--- config.mk ---
export PLATFORM = ihp-sg13g2
export DESIGN_NAME = change_dispenser
export DESIGN_NICKNAME = d
export VERILOG_FILES = /design/src/rtl/change_dispenser.sv
export SDC_FILE = /design/constraint.sdc
export NUM_CORES = 1
export LEC_CHECK = 0
export CORE_MARGIN = 20
export CORE_UTILIZATION = 40
export DETAILED_ROUTE_END_ITERATION = 6
export DONT_BUFFER_PORTS = 1
export PLACE_DENSITY = 0.62
export SKIP_LAST_GASP = 1
export SYNTH_ARGS = -nofsm -noshare
export SYNTH_HDL_FRONTEND = slang
export SYNTH_SLANG_ARGS = --single-unit
--- constraint.sdc ---
create_clock -name clk -period 5.22 [get_ports clk]
set_input_delay 0.522 -clock clk [delete_from_list [all_inputs] [get_ports clk]]
set_output_delay 0.522 -clock clk [all_outputs]
set_load 0.01 [all_outputs]
--- src/rtl/change_dispenser.sv ---
// Coin-return dispenser: plans a greedy 10/5 breakdown of a change amount
// against its own coin inventory and pays it out one coin per valid/ack handshake.
module change_dispenser #(
  parameter int AMT_W  = 8,
  parameter int CNT_W  = 6,
  parameter int INIT10 = 8,
  parameter int INIT5  = 8
) (
  input  logic             clk,
  input  logic             rst,
  input  logic             req,
  input  logic [AMT_W-1:0] amount,
  input  logic             refill,
  input  logic             coin_ack,
  output logic [3:0]       coin,
  output logic             coin_valid,
  output logic             busy,
  output logic             done,
  output logic             err,
  output logic [CNT_W-1:0] cnt10,
  output logic [CNT_W-1:0] cnt5
);

  typedef enum logic [2:0] {IDLE, CHECK, DISP, DONE, ERR} state_t;

  localparam int PW = AMT_W + CNT_W;

  state_t           state, state_next;
  logic [AMT_W-1:0] amt_r, amt_next;
  logic [CNT_W-1:0] left10, left10_next;
  logic [CNT_W-1:0] left5, left5_next;
  logic [CNT_W-1:0] cnt10_r, cnt10_next;
  logic [CNT_W-1:0] cnt5_r, cnt5_next;
  logic [3:0]       coin_r, coin_next;
  logic             coin_valid_r, coin_valid_next;

  // Breakdown plan, evaluated at full product width so 10*n10 never truncates
  logic [PW-1:0] amt_w, q10, n10, prod, rem, n5;
  logic          not_mult5, short5, last_coin;

  always_comb begin
    amt_w     = PW'(amt_r);
    q10       = amt_w / PW'(10);
    n10       = (q10 < PW'(cnt10_r)) ? q10 : PW'(cnt10_r);
    prod      = n10 * PW'(10);
    rem       = amt_w - prod;
    n5        = rem / PW'(5);
    not_mult5 = (amt_w % PW'(5)) != '0;
    short5    = n5 > PW'(cnt5_r);
    last_coin = ((left10 == CNT_W'(1)) && (left5 == '0)) ||
                ((left10 == '0) && (left5 == CNT_W'(1)));
  end

  always_comb begin
    state_next  = state;
    amt_next    = amt_r;
    left10_next = left10;
    left5_next  = left5;
    cnt10_next  = cnt10_r;
    cnt5_next   = cnt5_r;

    case (state)
      IDLE: begin
        if (refill) begin
          cnt10_next = CNT_W'(INIT10);
          cnt5_next  = CNT_W'(INIT5);
        end else if (req) begin
          amt_next   = amount;
          state_next = CHECK;
        end
      end
      CHECK: begin
        if (not_mult5 || short5) begin
          state_next = ERR;
        end else if ((n10 == '0) && (n5 == '0)) begin
          state_next = DONE;
        end else begin
          left10_next = CNT_W'(n10);
          left5_next  = CNT_W'(n5);
          state_next  = DISP;
        end
      end
      DISP: begin
        if (coin_valid_r && coin_ack) begin
          if (left10 != '0) begin
            left10_next = left10 - CNT_W'(1);
            cnt10_next  = cnt10_r - CNT_W'(1);
          end else begin
            left5_next = left5 - CNT_W'(1);
            cnt5_next  = cnt5_r - CNT_W'(1);
          end
          if (last_coin) state_next = DONE;
        end
      end
      DONE:    state_next = IDLE;
      ERR:     state_next = IDLE;
      default: state_next = IDLE;
    endcase

    // Coin outputs are registered from the next-state view so they line up with DISP
    coin_valid_next = (state_next == DISP);
    coin_next       = 4'd0;
    if (coin_valid_next) coin_next = (left10_next != '0) ? 4'd10 : 4'd5;
  end

  always_ff @(posedge clk) begin
    if (rst) begin
      state        <= IDLE;
      amt_r        <= '0;
      left10       <= '0;
      left5        <= '0;
      cnt10_r      <= CNT_W'(INIT10);
      cnt5_r       <= CNT_W'(INIT5);
      coin_r       <= '0;
      coin_valid_r <= 1'b0;
    end else begin
      state        <= state_next;
      amt_r        <= amt_next;
      left10       <= left10_next;
      left5        <= left5_next;
      cnt10_r      <= cnt10_next;
      cnt5_r       <= cnt5_next;
      coin_r       <= coin_next;
      coin_valid_r <= coin_valid_next;
    end
  end

  assign coin       = coin_r;
  assign coin_valid = coin_valid_r;
  assign busy       = (state != IDLE);
  assign done       = (state == DONE);
  assign err        = (state == ERR);
  assign cnt10      = cnt10_r;
  assign cnt5       = cnt5_r;

endmodule

==> impl_metrics.csv, run 1 <==
group,metric,value,unit
critical_path,critPathMaxFanout,8,
sta,setup_skew_after_layout,0.00541,ns
finish,antennaDiodeCount,0,
clocking,clk_latency,0.18,ns
finish,postLayoutCoreUtil,43.7,%
floorplanning,initial_core_utilization,41.6,%
floorplanning,tapcell.inserted,0,
sta,layout_setup_ws,0.304,ns
power,power_leakage,0.780,uW
synth,postSynthRegisterBits,38,
place,io_buffers,0,
synth,synthesized_area_fraction_occupied_by_ao_oa_aoi_and_oai_cells,22.2,%
synth,avg_cell_area_syn,12.1,um2
critical_path,r2r_end,"coin[2]",
synth,synth_simple_gate_area_share,36.5,%
floorplanning,chipHeight,189,um
floorplanning,placementRows,38,
sta,max-slew-margin-rel,84.6,%
synth,synthXorXnorAreaFrac,6.23,%
critical_path,worst-setup-path-type,"flip-flop to flip-flop",
global_route,grt_overflow_total,0,
critical_path,required,5.27,ns
clocking,numClockSinks,38,
floorplanning,fp.coreArea,21300,um2
drt,postRouteAntennaNets,0,
floorplanning,die-width,189,um
clocking,tritoncts_clock_tree,"done",
finish,num-fill-cells,1350,
critical_path,cp-start-kind,"flip-flop",
synth,seq_area_frac_synth,21.0,%
sta,final.hold.worst_slack,0.307,ns
synth,post_synth_mux_area_share,5.35,%
run_status,status,"finished clean",
synth,netlist_top_cells_count,"nor2_1, o21ai_1, nand2_1, a21oi_1, dfrbpq_1",
sta,clock.fmax,203,MHz
finish,post_layout_nonfiller_instances,795,
sta,finalWorstPathRequiredPeriod,4.92,ns
global_route,global_route_wire_length_before_repair,32300,um
power,power.density_cell_area,199,nW/um2
global_route,vias_in_the_first_global_route,5144,
synth,yosys_most_used_dff,"dfrbpq_1",
min_path,hold_class,"flip-flop to flip-flop",
sta,report.final.slew_viol_count,0,
min_path,hold_path.startpoint,"left5[3]",
critical_path,worst_path_largest_cell_delay,0.30,ns
global_route,grt_max_degree,13,
place,detailed_place_hpwl,16200,um
synth,synth_warnings,1,
min_path,whs_endpoint,"left5[3]",
min_path,worstHoldPathCells,2,
critical_path,critical_path.endpoint_type,"flip-flop",
synth,post-synth-top-area-fraction,21.0,%
drt,routed_wl,20400,um
synth,synth_cell_type_count,40,
clocking,cts-htree-levels,3,
drt,initialDrtViolationCount,346,
job,max_cap_violations,0,
power,power_total,1860,uW
finish,finalNetCount,808,
finish,register_cell_area_after_layout,1860,um2
floorplanning,io-pin-count,33,
drt,routed_wire_length_per_instance,25.7,um
synth,synth_comb_area_leader,"simple AND/OR/NAND/NOR gates",
sta,layout_worst_path_cycle_share,94.2,%
critical_path,cp_slowest_cell,"a221oi_1",
synth,synthCells,733,
drt,dr.pass1.iters,5,
synth,synth.largest_area_cell,"dfrbpq_1",
drt,post-route-drc-count,0,
critical_path,path_common_cell,"buf_1",
sta,setup_viol,0,
place,placement.setup.worst_slack,0.171,ns
critical_path,critical_path_arrival,4.97,ns
synth,yosys.cell_count.top_type,"nor2_1",
finish,share_of_layout_cells_above_drive_strength_1,5.16,%
global_route,antenna_violations_before_repair,0,
global_route,total_global_route_track_usage,7.54,%
power,vdd_ir_drop_max,3.76,mV
finish,multi_input_area,6220,um2
clocking,cts_buffers,9,
critical_path,rrSetupSlack,0.30,ns
finish,flow.area_growth_from_synthesis,5.06,%
sta,final_hold_viol_count,0,
place,placed_cells_incl_taps,764,
clocking,cts_buffer_depth,2,
sta,tightest_slew,0.387,ns
synth,ys_top_cells_by_area,"dfrbpq_1, nor2_1, o21ai_1",
sta,fanout_violations,0,
clocking,clockRootBuffer,"buf_8",
drt,route.vias.total,5457,
critical_path,reg2reg_from,"amt_r[7]",
synth,netlist_area,8860,um2
floorplanning,design.die.area,35600,um2
critical_path,reg2regPathDepth,28,
drt,post_drt_via_cell_ratio,6.86,
clocking,clkSlewWorstSetupHoldPaths,0.03,ns
place,gp_congestion,0.506,
-- metal layers --
layer	wire [um]	part of all wire, %	vias to the layer above	global-route usage (%)
Metal5	27	0.13	-	0
Metal1	-	-	2710	-
Metal3	9130	45	251	11.9
Metal4	1240	6.1	4	0.149
Metal2	10000	49	2492	18.8
-- through the flow --
step                      setup TNS, ns  cell area, um2
after global routing            -0.0902            9310
final                                 0            9310
after floorplan                       0            9130
after CTS                             0            9150
after global placement                0            8920
after detailed placement              0            8920
-- how the worst max path moves through the flow --
stage / from / endpoint / slack (ns)
after floorplan: amt_r[5] / coin[2] / 1.20
after global placement: amt_r[7] / coin[2] / 0.22
after detailed placement: amt_r[7] / coin[2] / 0.17
after CTS: amt_r[7] / coin[2] / 0.15
after global routing: amt_r[7] / coin[2] / -0.04
final: amt_r[7] / coin[2] / 0.30
-- state kept, by name (all words and copies together), names as in the netlist --
signal / cells
left10: 6
coin_valid: 1
left5: 6
coin: 2
cnt10: 6
cnt5: 6
state: 3
amt_r: 8
-- layout by cell type, fill, tap and decap left out, types with 10 or more instances in the layout --
cell       n
a21o_1    20
a21oi_1   51
a221oi_1  29
a22oi_1   19
and2_1    33
buf_1     65
buf_2     10
dfrbpq_1  38
inv_1     30
mux2_1    25
nand2_1   52
nand2b_1  16
nand3_1   33
nand4_1   14
nor2_1    90
nor2b_1   13
nor3_1    33
nor4_1    18
o21ai_1   59
tiehi     38
xnor2_1   34
-- power breakdown --
| part | total (uW) | switching [uW] | internal (uW) |
|---|---|---|---|
| combinational | 1220 | 734 | 483 |
| sequential | 423 | 12.4 | 411 |
| clock | 216 | 87.5 | 128 |
-- cells by family (layout without fill, tap and decap cells) --
logic type | Yosys count | in the layout
other | 1 | 38
AOI/OAI and AO/OA | 184 | 184
buffers and inverters | 90 | 115
muxes | 26 | 26
and+or+nand+nor | 356 | 356
xor gates and xnor gates | 38 | 38
DFF | 38 | 38
-- layout make-up --
| class | instances | area share, % |
|---|---|---|
| timing repair buffer | 75 | 6.04 |
| inverter | 29 | 1.72 |
| tie | 38 | 2.96 |
| clock buffer | 9 | 2.28 |
| clock inverter | 2 | 0.117 |
| sequential | 38 | 20.0 |
| multi-input combinational | 604 | 66.9 |
-- critical path, delay by kind of cell (launching register included) --
family                    cells  cell delay [ns]
AOI/OAI and AO/OA             9             1.55
and+or+nand+nor               8             1.25
buffers and inverters         7             1.06
muxes                         2             0.41
xor gates and xnor gates      2             0.28
DFF                           1             0.26
-- repair_timing --
item | CTS | global route
endpoints found under the setup margin | 0 | 16
setup buffers | 0 | 20
hold buffers | 0 | 0
hold endpoints to repair | 0 | 0
gates resized for setup | 0 | 3
No activity file was read; power rests on OpenSTA's default activity.
==> run 2, diff against run 1 <==
- ABC_AREA: default -> 1
- PLACE_DENSITY: 0.62 -> 0.63
==> impl_metrics.csv, run 2 <==
group,metric,value,unit
synth,synth_warnings,1,
synth,ys_top_cells_by_area,"dfrbpq_1, nand2_1, nand2_2",
critical_path,cp_slowest_cell,"dfrbpq_2",
drt,post_drt_via_cell_ratio,5.88,
finish,final_cell_mix,"nand2_1, inv_1, buf_1, nand2_2, nand3_1",
synth,netlist_area,6140,um2
critical_path,critical_path_arrival,5.01,ns
critical_path,worst_path_largest_cell_delay,0.22,ns
finish,largest_register_ffs,8,
sta,clock.fmax,204,MHz
synth,netlist_top_cells_count,"nand2_1, inv_1, nand3_1, nand2_2, nor2_1",
synth,synthCells,528,
synth,yosys_most_used_dff,"dfrbpq_1",
synth,postSynthRegisterBits,38,
floorplanning,design.die.area,26800,um2
finish,flow.area_growth_from_synthesis,14.6,%
finish,registers.top_by_ff_count,"amt_r",
floorplanning,chipHeight,164,um
floorplanning,placementRows,32,
drt,postRouteAntennaNets,0,
place,gp_congestion,0.481,
synth,synth.largest_area_cell,"dfrbpq_1",
sta,finalWorstPathRequiredPeriod,4.89,ns
clocking,clk_latency,0.24,ns
finish,num-fill-cells,956,
critical_path,required,5.34,ns
place,detailed_place_hpwl,9910,um
min_path,hold_class,"flip-flop to flip-flop",
synth,seq_area_frac_synth,30.3,%
clocking,tritoncts_clock_tree,"done",
place,io_buffers,0,
drt,route.vias.total,3702,
critical_path,path_common_cell,"nand2_2",
clocking,cts-htree-levels,3,
global_route,total_global_route_track_usage,6.43,%
drt,routed_wire_length_per_instance,20.5,um
sta,timing.setup.tns,0,ns
finish,antennaDiodeCount,0,
global_route,global_route_wire_length_before_repair,19600,um
critical_path,critPathMaxFanout,7,
floorplanning,die-width,164,um
sta,layout_worst_path_cycle_share,93.7,%
sta,setup_skew_after_layout,0.00774,ns
clocking,cts_buffers,9,
critical_path,cp-start-kind,"flip-flop",
clocking,cts_buffer_depth,2,
global_route,antenna_violations_before_repair,0,
sta,tightest_slew,0.320,ns
critical_path,worst-setup-path-type,"flip-flop to flip-flop",
sta,setup_viol,0,
floorplanning,initial_core_utilization,41.1,%
synth,avg_cell_area_syn,11.6,um2
global_route,grt_max_degree,12,
finish,post_layout_nonfiller_instances,630,
run_status,status,"finished clean",
synth,synth_cell_type_count,33,
drt,routed_wl,12900,um
drt,initialDrtViolationCount,255,
drt,post-route-drc-count,0,
critical_path,critical_path.n_buffers_inverters,4,
finish,mostFrequentLayoutCell,"nand2_1",
job,max_cap_violations,0,
sta,final_hold_viol_count,0,
drt,dr.pass1.iters,5,
clocking,clkSlewWorstSetupHoldPaths,0.05,ns
global_route,vias_in_the_first_global_route,3368,
floorplanning,tapcell.inserted,0,
global_route,grt_overflow_total,0,
finish,finalNetCount,643,
sta,fanout_violations,0,
synth,post-synth-top-area-fraction,30.3,%
synth,yosys.cell_count.top_type,"nand2_1",
sta,max-slew-margin-rel,87.3,%
floorplanning,io-pin-count,33,
critical_path,crit_path_leading_delay_family,"simple AND/OR/NAND/NOR gates",
place,placed_cells_incl_taps,564,
clocking,numClockSinks,38,
clocking,clockRootBuffer,"buf_4",
floorplanning,fp.coreArea,14900,um2
sta,report.final.slew_viol_count,0,
finish,share_of_layout_cells_above_drive_strength_1,18.3,%
critical_path,critical_path.endpoint_type,"flip-flop",
## run 2: cell count changes in the layout (fill, tap and decap cells not counted), moves of 23 or more
cell and change:
mux2_1 -25, inv_1 +39, and2_1 -32, nand2_1 +37
o21ai_1 -31, a221oi_1 -28, nand2_2 +55, nor3_1 -23
nor2_1 -51
## run 2: layout make-up
type | instances | area (um2) | share of cell area [%]
timing repair buffer | 66 | 517 | 7.35
clock inverter | 2 | 10.9 | 0.155
sequential | 38 | 1870 | 26.5
clock buffer | 9 | 131 | 1.86
tie | 38 | 276 | 3.92
multi-input combinational | 402 | 3800 | 54.0
inverter | 75 | 434 | 6.17
## run 2: logic make-up after synthesis
family | count (synthesis) | synth area share, %
AOI/OAI and AO/OA | 87 | 13.9
xor gates and xnor gates | 16 | 3.78
buffers and inverters | 87 | 9.46
DFF | 38 | 30.3
other | 1 | 0.118
and+or+nand+nor | 299 | 42.4
## run 2: layer usage
layer / GRT usage, % / wire, um / vias to the layer above
Metal2: 17.2 / 7220 / 1651
Metal1: - / - / 1901
Metal5: 0 / 24 / -
Metal3: 9.29 / 4980 / 145
Metal4: 0.137 / 713 / 5
## run 2: per-stage QoR
step           utilization [%]  cell area (um2)  setup slack [ns]  hold slack (ns)
6_report                  47.1             7030             0.328            0.318
5_1_grt                   47.1             7030           -0.0952            0.317
3_3_place_gp              42.5             6340             0.219            0.296
4_1_cts                   43.6             6500            0.0301            0.314
3_5_place_dp              42.5             6340            0.0167            0.301
2_1_floorplan                -             6400             0.862            0.278
## run 2: worst min-delay path: stages (launching register included)
cell,delay (ns)
dfrbpq_1,0.19
nand2_1,0.06
nor2_1,0.04
## run 2: worst paths after layout
path	startpoint	endpoint	slack, ns	cells after the start
worst max-delay path	amt_r[7]	coin[1]	0.33	50
worst min-delay path	left10[5]	left10[5]	0.32	2
worst max register to register	amt_r[7]	coin[1]	0.33	50
worst min register to register	left10[5]	left10[5]	0.32	2
## run 2: repair_timing
| item | CTS | global route |
|---|---|---|
| setup buffers | 3 | 52 |
| pin swaps | 2 | 41 |
| hold buffers | 0 | 0 |
| resized for setup | 0 | 38 |
| endpoints found under the setup margin | 4 | 17 |
Power of run 2 is not shown: default switching activity piles up to over one toggle a cycle in this logic, so the estimate is an artifact.
==> run 3, diff against run 2 <==
- BUFFER_PORTS_ARGS: default -> -buffer_cell sg13g2_buf_2
- DONT_BUFFER_PORTS: 1 -> default
- PLACE_DENSITY: 0.63 -> 0.65
==> impl_metrics.csv, run 3 (same netlist as run 2, synthesis figures left out) <==
group,metric,value,unit
floorplanning,chipHeight,164,um
clocking,cts_buffers,9,
sta,layout_setup_ws,0.370,ns
min_path,whs_endpoint,"amt_r[6]",
clocking,numClockSinks,38,
clocking,cts-htree-levels,3,
place,io_buffers,32,
finish,finalInstanceArea,7160,um2
global_route,global_route_wire_length_before_repair,20000,um
sta,finalWorstPathRequiredPeriod,4.85,ns
finish,num-fill-cells,957,
floorplanning,initial_core_utilization,41.1,%
sta,layout_worst_path_cycle_share,92.9,%
sta,final_hold_viol_count,0,
sta,setup_skew_after_layout,0.00976,ns
global_route,vias_in_the_first_global_route,3366,
finish,multi_input_area,3760,um2
drt,dr.pass1.iters,4,
global_route,grt_max_degree,9,
drt,routed_wl,12800,um
global_route,antenna_violations_before_repair,0,
finish,finalNetCount,657,
sta,fanout_violations,0,
critical_path,r2r_end,"coin[1]",
global_route,total_global_route_track_usage,6.46,%
critical_path,crit_path_leading_delay_family,"simple AND/OR/NAND/NOR gates",
run_status,status,"finished clean",
finish,register_cell_area_after_layout,1870,um2
critical_path,worst-setup-path-type,"flip-flop to flip-flop",
drt,initialDrtViolationCount,227,
min_path,hold_path.startpoint,"amt_r[6]",
floorplanning,design.die.area,26800,um2
drt,post_drt_via_cell_ratio,5.62,
drt,postRouteAntennaNets,0,
critical_path,cp-start-kind,"flip-flop",
global_route,grt_overflow_total,0,
critical_path,path_depth,55,
sta,clock.fmax,206,MHz
floorplanning,die-width,164,um
finish,share_of_layout_cells_above_drive_strength_1,21.7,%
critical_path,worst_path_largest_cell_delay,0.21,ns
floorplanning,fp.coreArea,14900,um2
critical_path,rrSetupSlack,0.37,ns
finish,largest_register_ffs,8,
finish,final_cell_mix,"nand2_1, inv_1, nand2_2, nand3_1, buf_1",
critical_path,critical_path.n_buffers_inverters,5,
drt,routed_wire_length_per_instance,19.8,um
sta,setup_viol,0,
sta,tightest_slew,0.420,ns
sta,report.final.slew_viol_count,0,
job,max_cap_violations,0,
critical_path,cp_slowest_cell,"dfrbpq_2",
clocking,clkSlewWorstSetupHoldPaths,0.05,ns
floorplanning,tapcell.inserted,0,
clocking,post_cts_hold_buffer_count,0,
clocking,tritoncts_clock_tree,"done",
critical_path,critPathMaxFanout,6,
critical_path,critical_path_arrival,4.96,ns
place,detailed_place_hpwl,10100,um
place,gp_congestion,0.492,
critical_path,required,5.33,ns
critical_path,critical_path.endpoint_type,"flip-flop",
floorplanning,io-pin-count,33,
clocking,cts_buffer_depth,2,
floorplanning,placementRows,32,
drt,route.vias.total,3619,
place,placement.setup.worst_slack,0.0141,ns
finish,postLayoutCoreUtil,48.0,%
sta,max-slew-margin-rel,83.3,%
clocking,clockRootBuffer,"buf_4",
clocking,clk_latency,0.23,ns
critical_path,reg2reg_from,"amt_r[5]",
critical_path,reg2regPathDepth,55,
finish,mostFrequentLayoutCell,"nand2_1",
finish,antennaDiodeCount,0,
place,placed_area,6630,um2
finish,flow.area_growth_from_synthesis,16.6,%
min_path,worstHoldPathCells,2,
min_path,hold_class,"flip-flop to flip-flop",
drt,post-route-drc-count,0,
critical_path,path_common_cell,"nand2_2",
finish,registers.top_by_ff_count,"amt_r",
==> run 3: changes by cell type in the layout (fill, tap and decap cells not counted), sizes merged <==
cell  before  now
buf       75   89
==> run 3: worst reg2reg max path: cells and delay by family (launching register included) <==
family,cells,stage delay (ns)
AO/OA/AOI/OAI,2,0.21
buffers and inverters,5,0.36
AND/OR/NAND/NOR,45,3.51
flip-flops,1,0.21
XOR/XNOR,3,0.41
==> run 3: worst max-delay path by stage <==
stage	start	endpoint	slack, ns
floorplan	amt_r[5]	left5[1]	0.86
detailed placement	amt_r[5]	left5[3]	0.01
global placement	amt_r[5]	left5[3]	0.25
CTS	amt_r[5]	left5[4]	0.006
finish	amt_r[5]	coin[1]	0.37
global route	amt_r[5]	coin[1]	-0.10
==> run 3: stage by stage <==
stage,hold WS [ns],TNS [ns],cells
floorplan,0.278,0,565
global placement,0.299,0,597
detailed placement,0.316,0,597
CTS,0.328,0,609
global route,0.351,-0.642,644
finish,0.328,0,644
==> run 3: cell type report <==
| type | instances | share of cell area [%] |
|---|---|---|
| clock buffers | 9 | 1.83 |
| flip-flops and latches | 38 | 26.1 |
| inverters | 75 | 6.03 |
| repair buffers | 80 | 9.46 |
| clock inverters | 2 | 0.152 |
| tie cells | 38 | 3.85 |
| multi-input cells | 402 | 52.6 |
==> run 3: repair_timing <==
item,4_1_cts,5_1_grt
resized for setup,0,30
endpoints found under the setup margin,4,17
setup buffers,1,35
pin swaps,1,28
==> run 3: per-layer routing <==
metal / wire, um / global-route usage (%) / part of all wire (%) / vias up
Metal1: - / - / - / 1930
Metal2: 7110 / 16.5 / 56 / 1604
Metal3: 5290 / 10.1 / 41 / 80
Metal4: 333 / 0 / 2.6 / 5
Metal5: 31 / 0 / 0.24 / -
Power of run 3 is left out for the same reason.
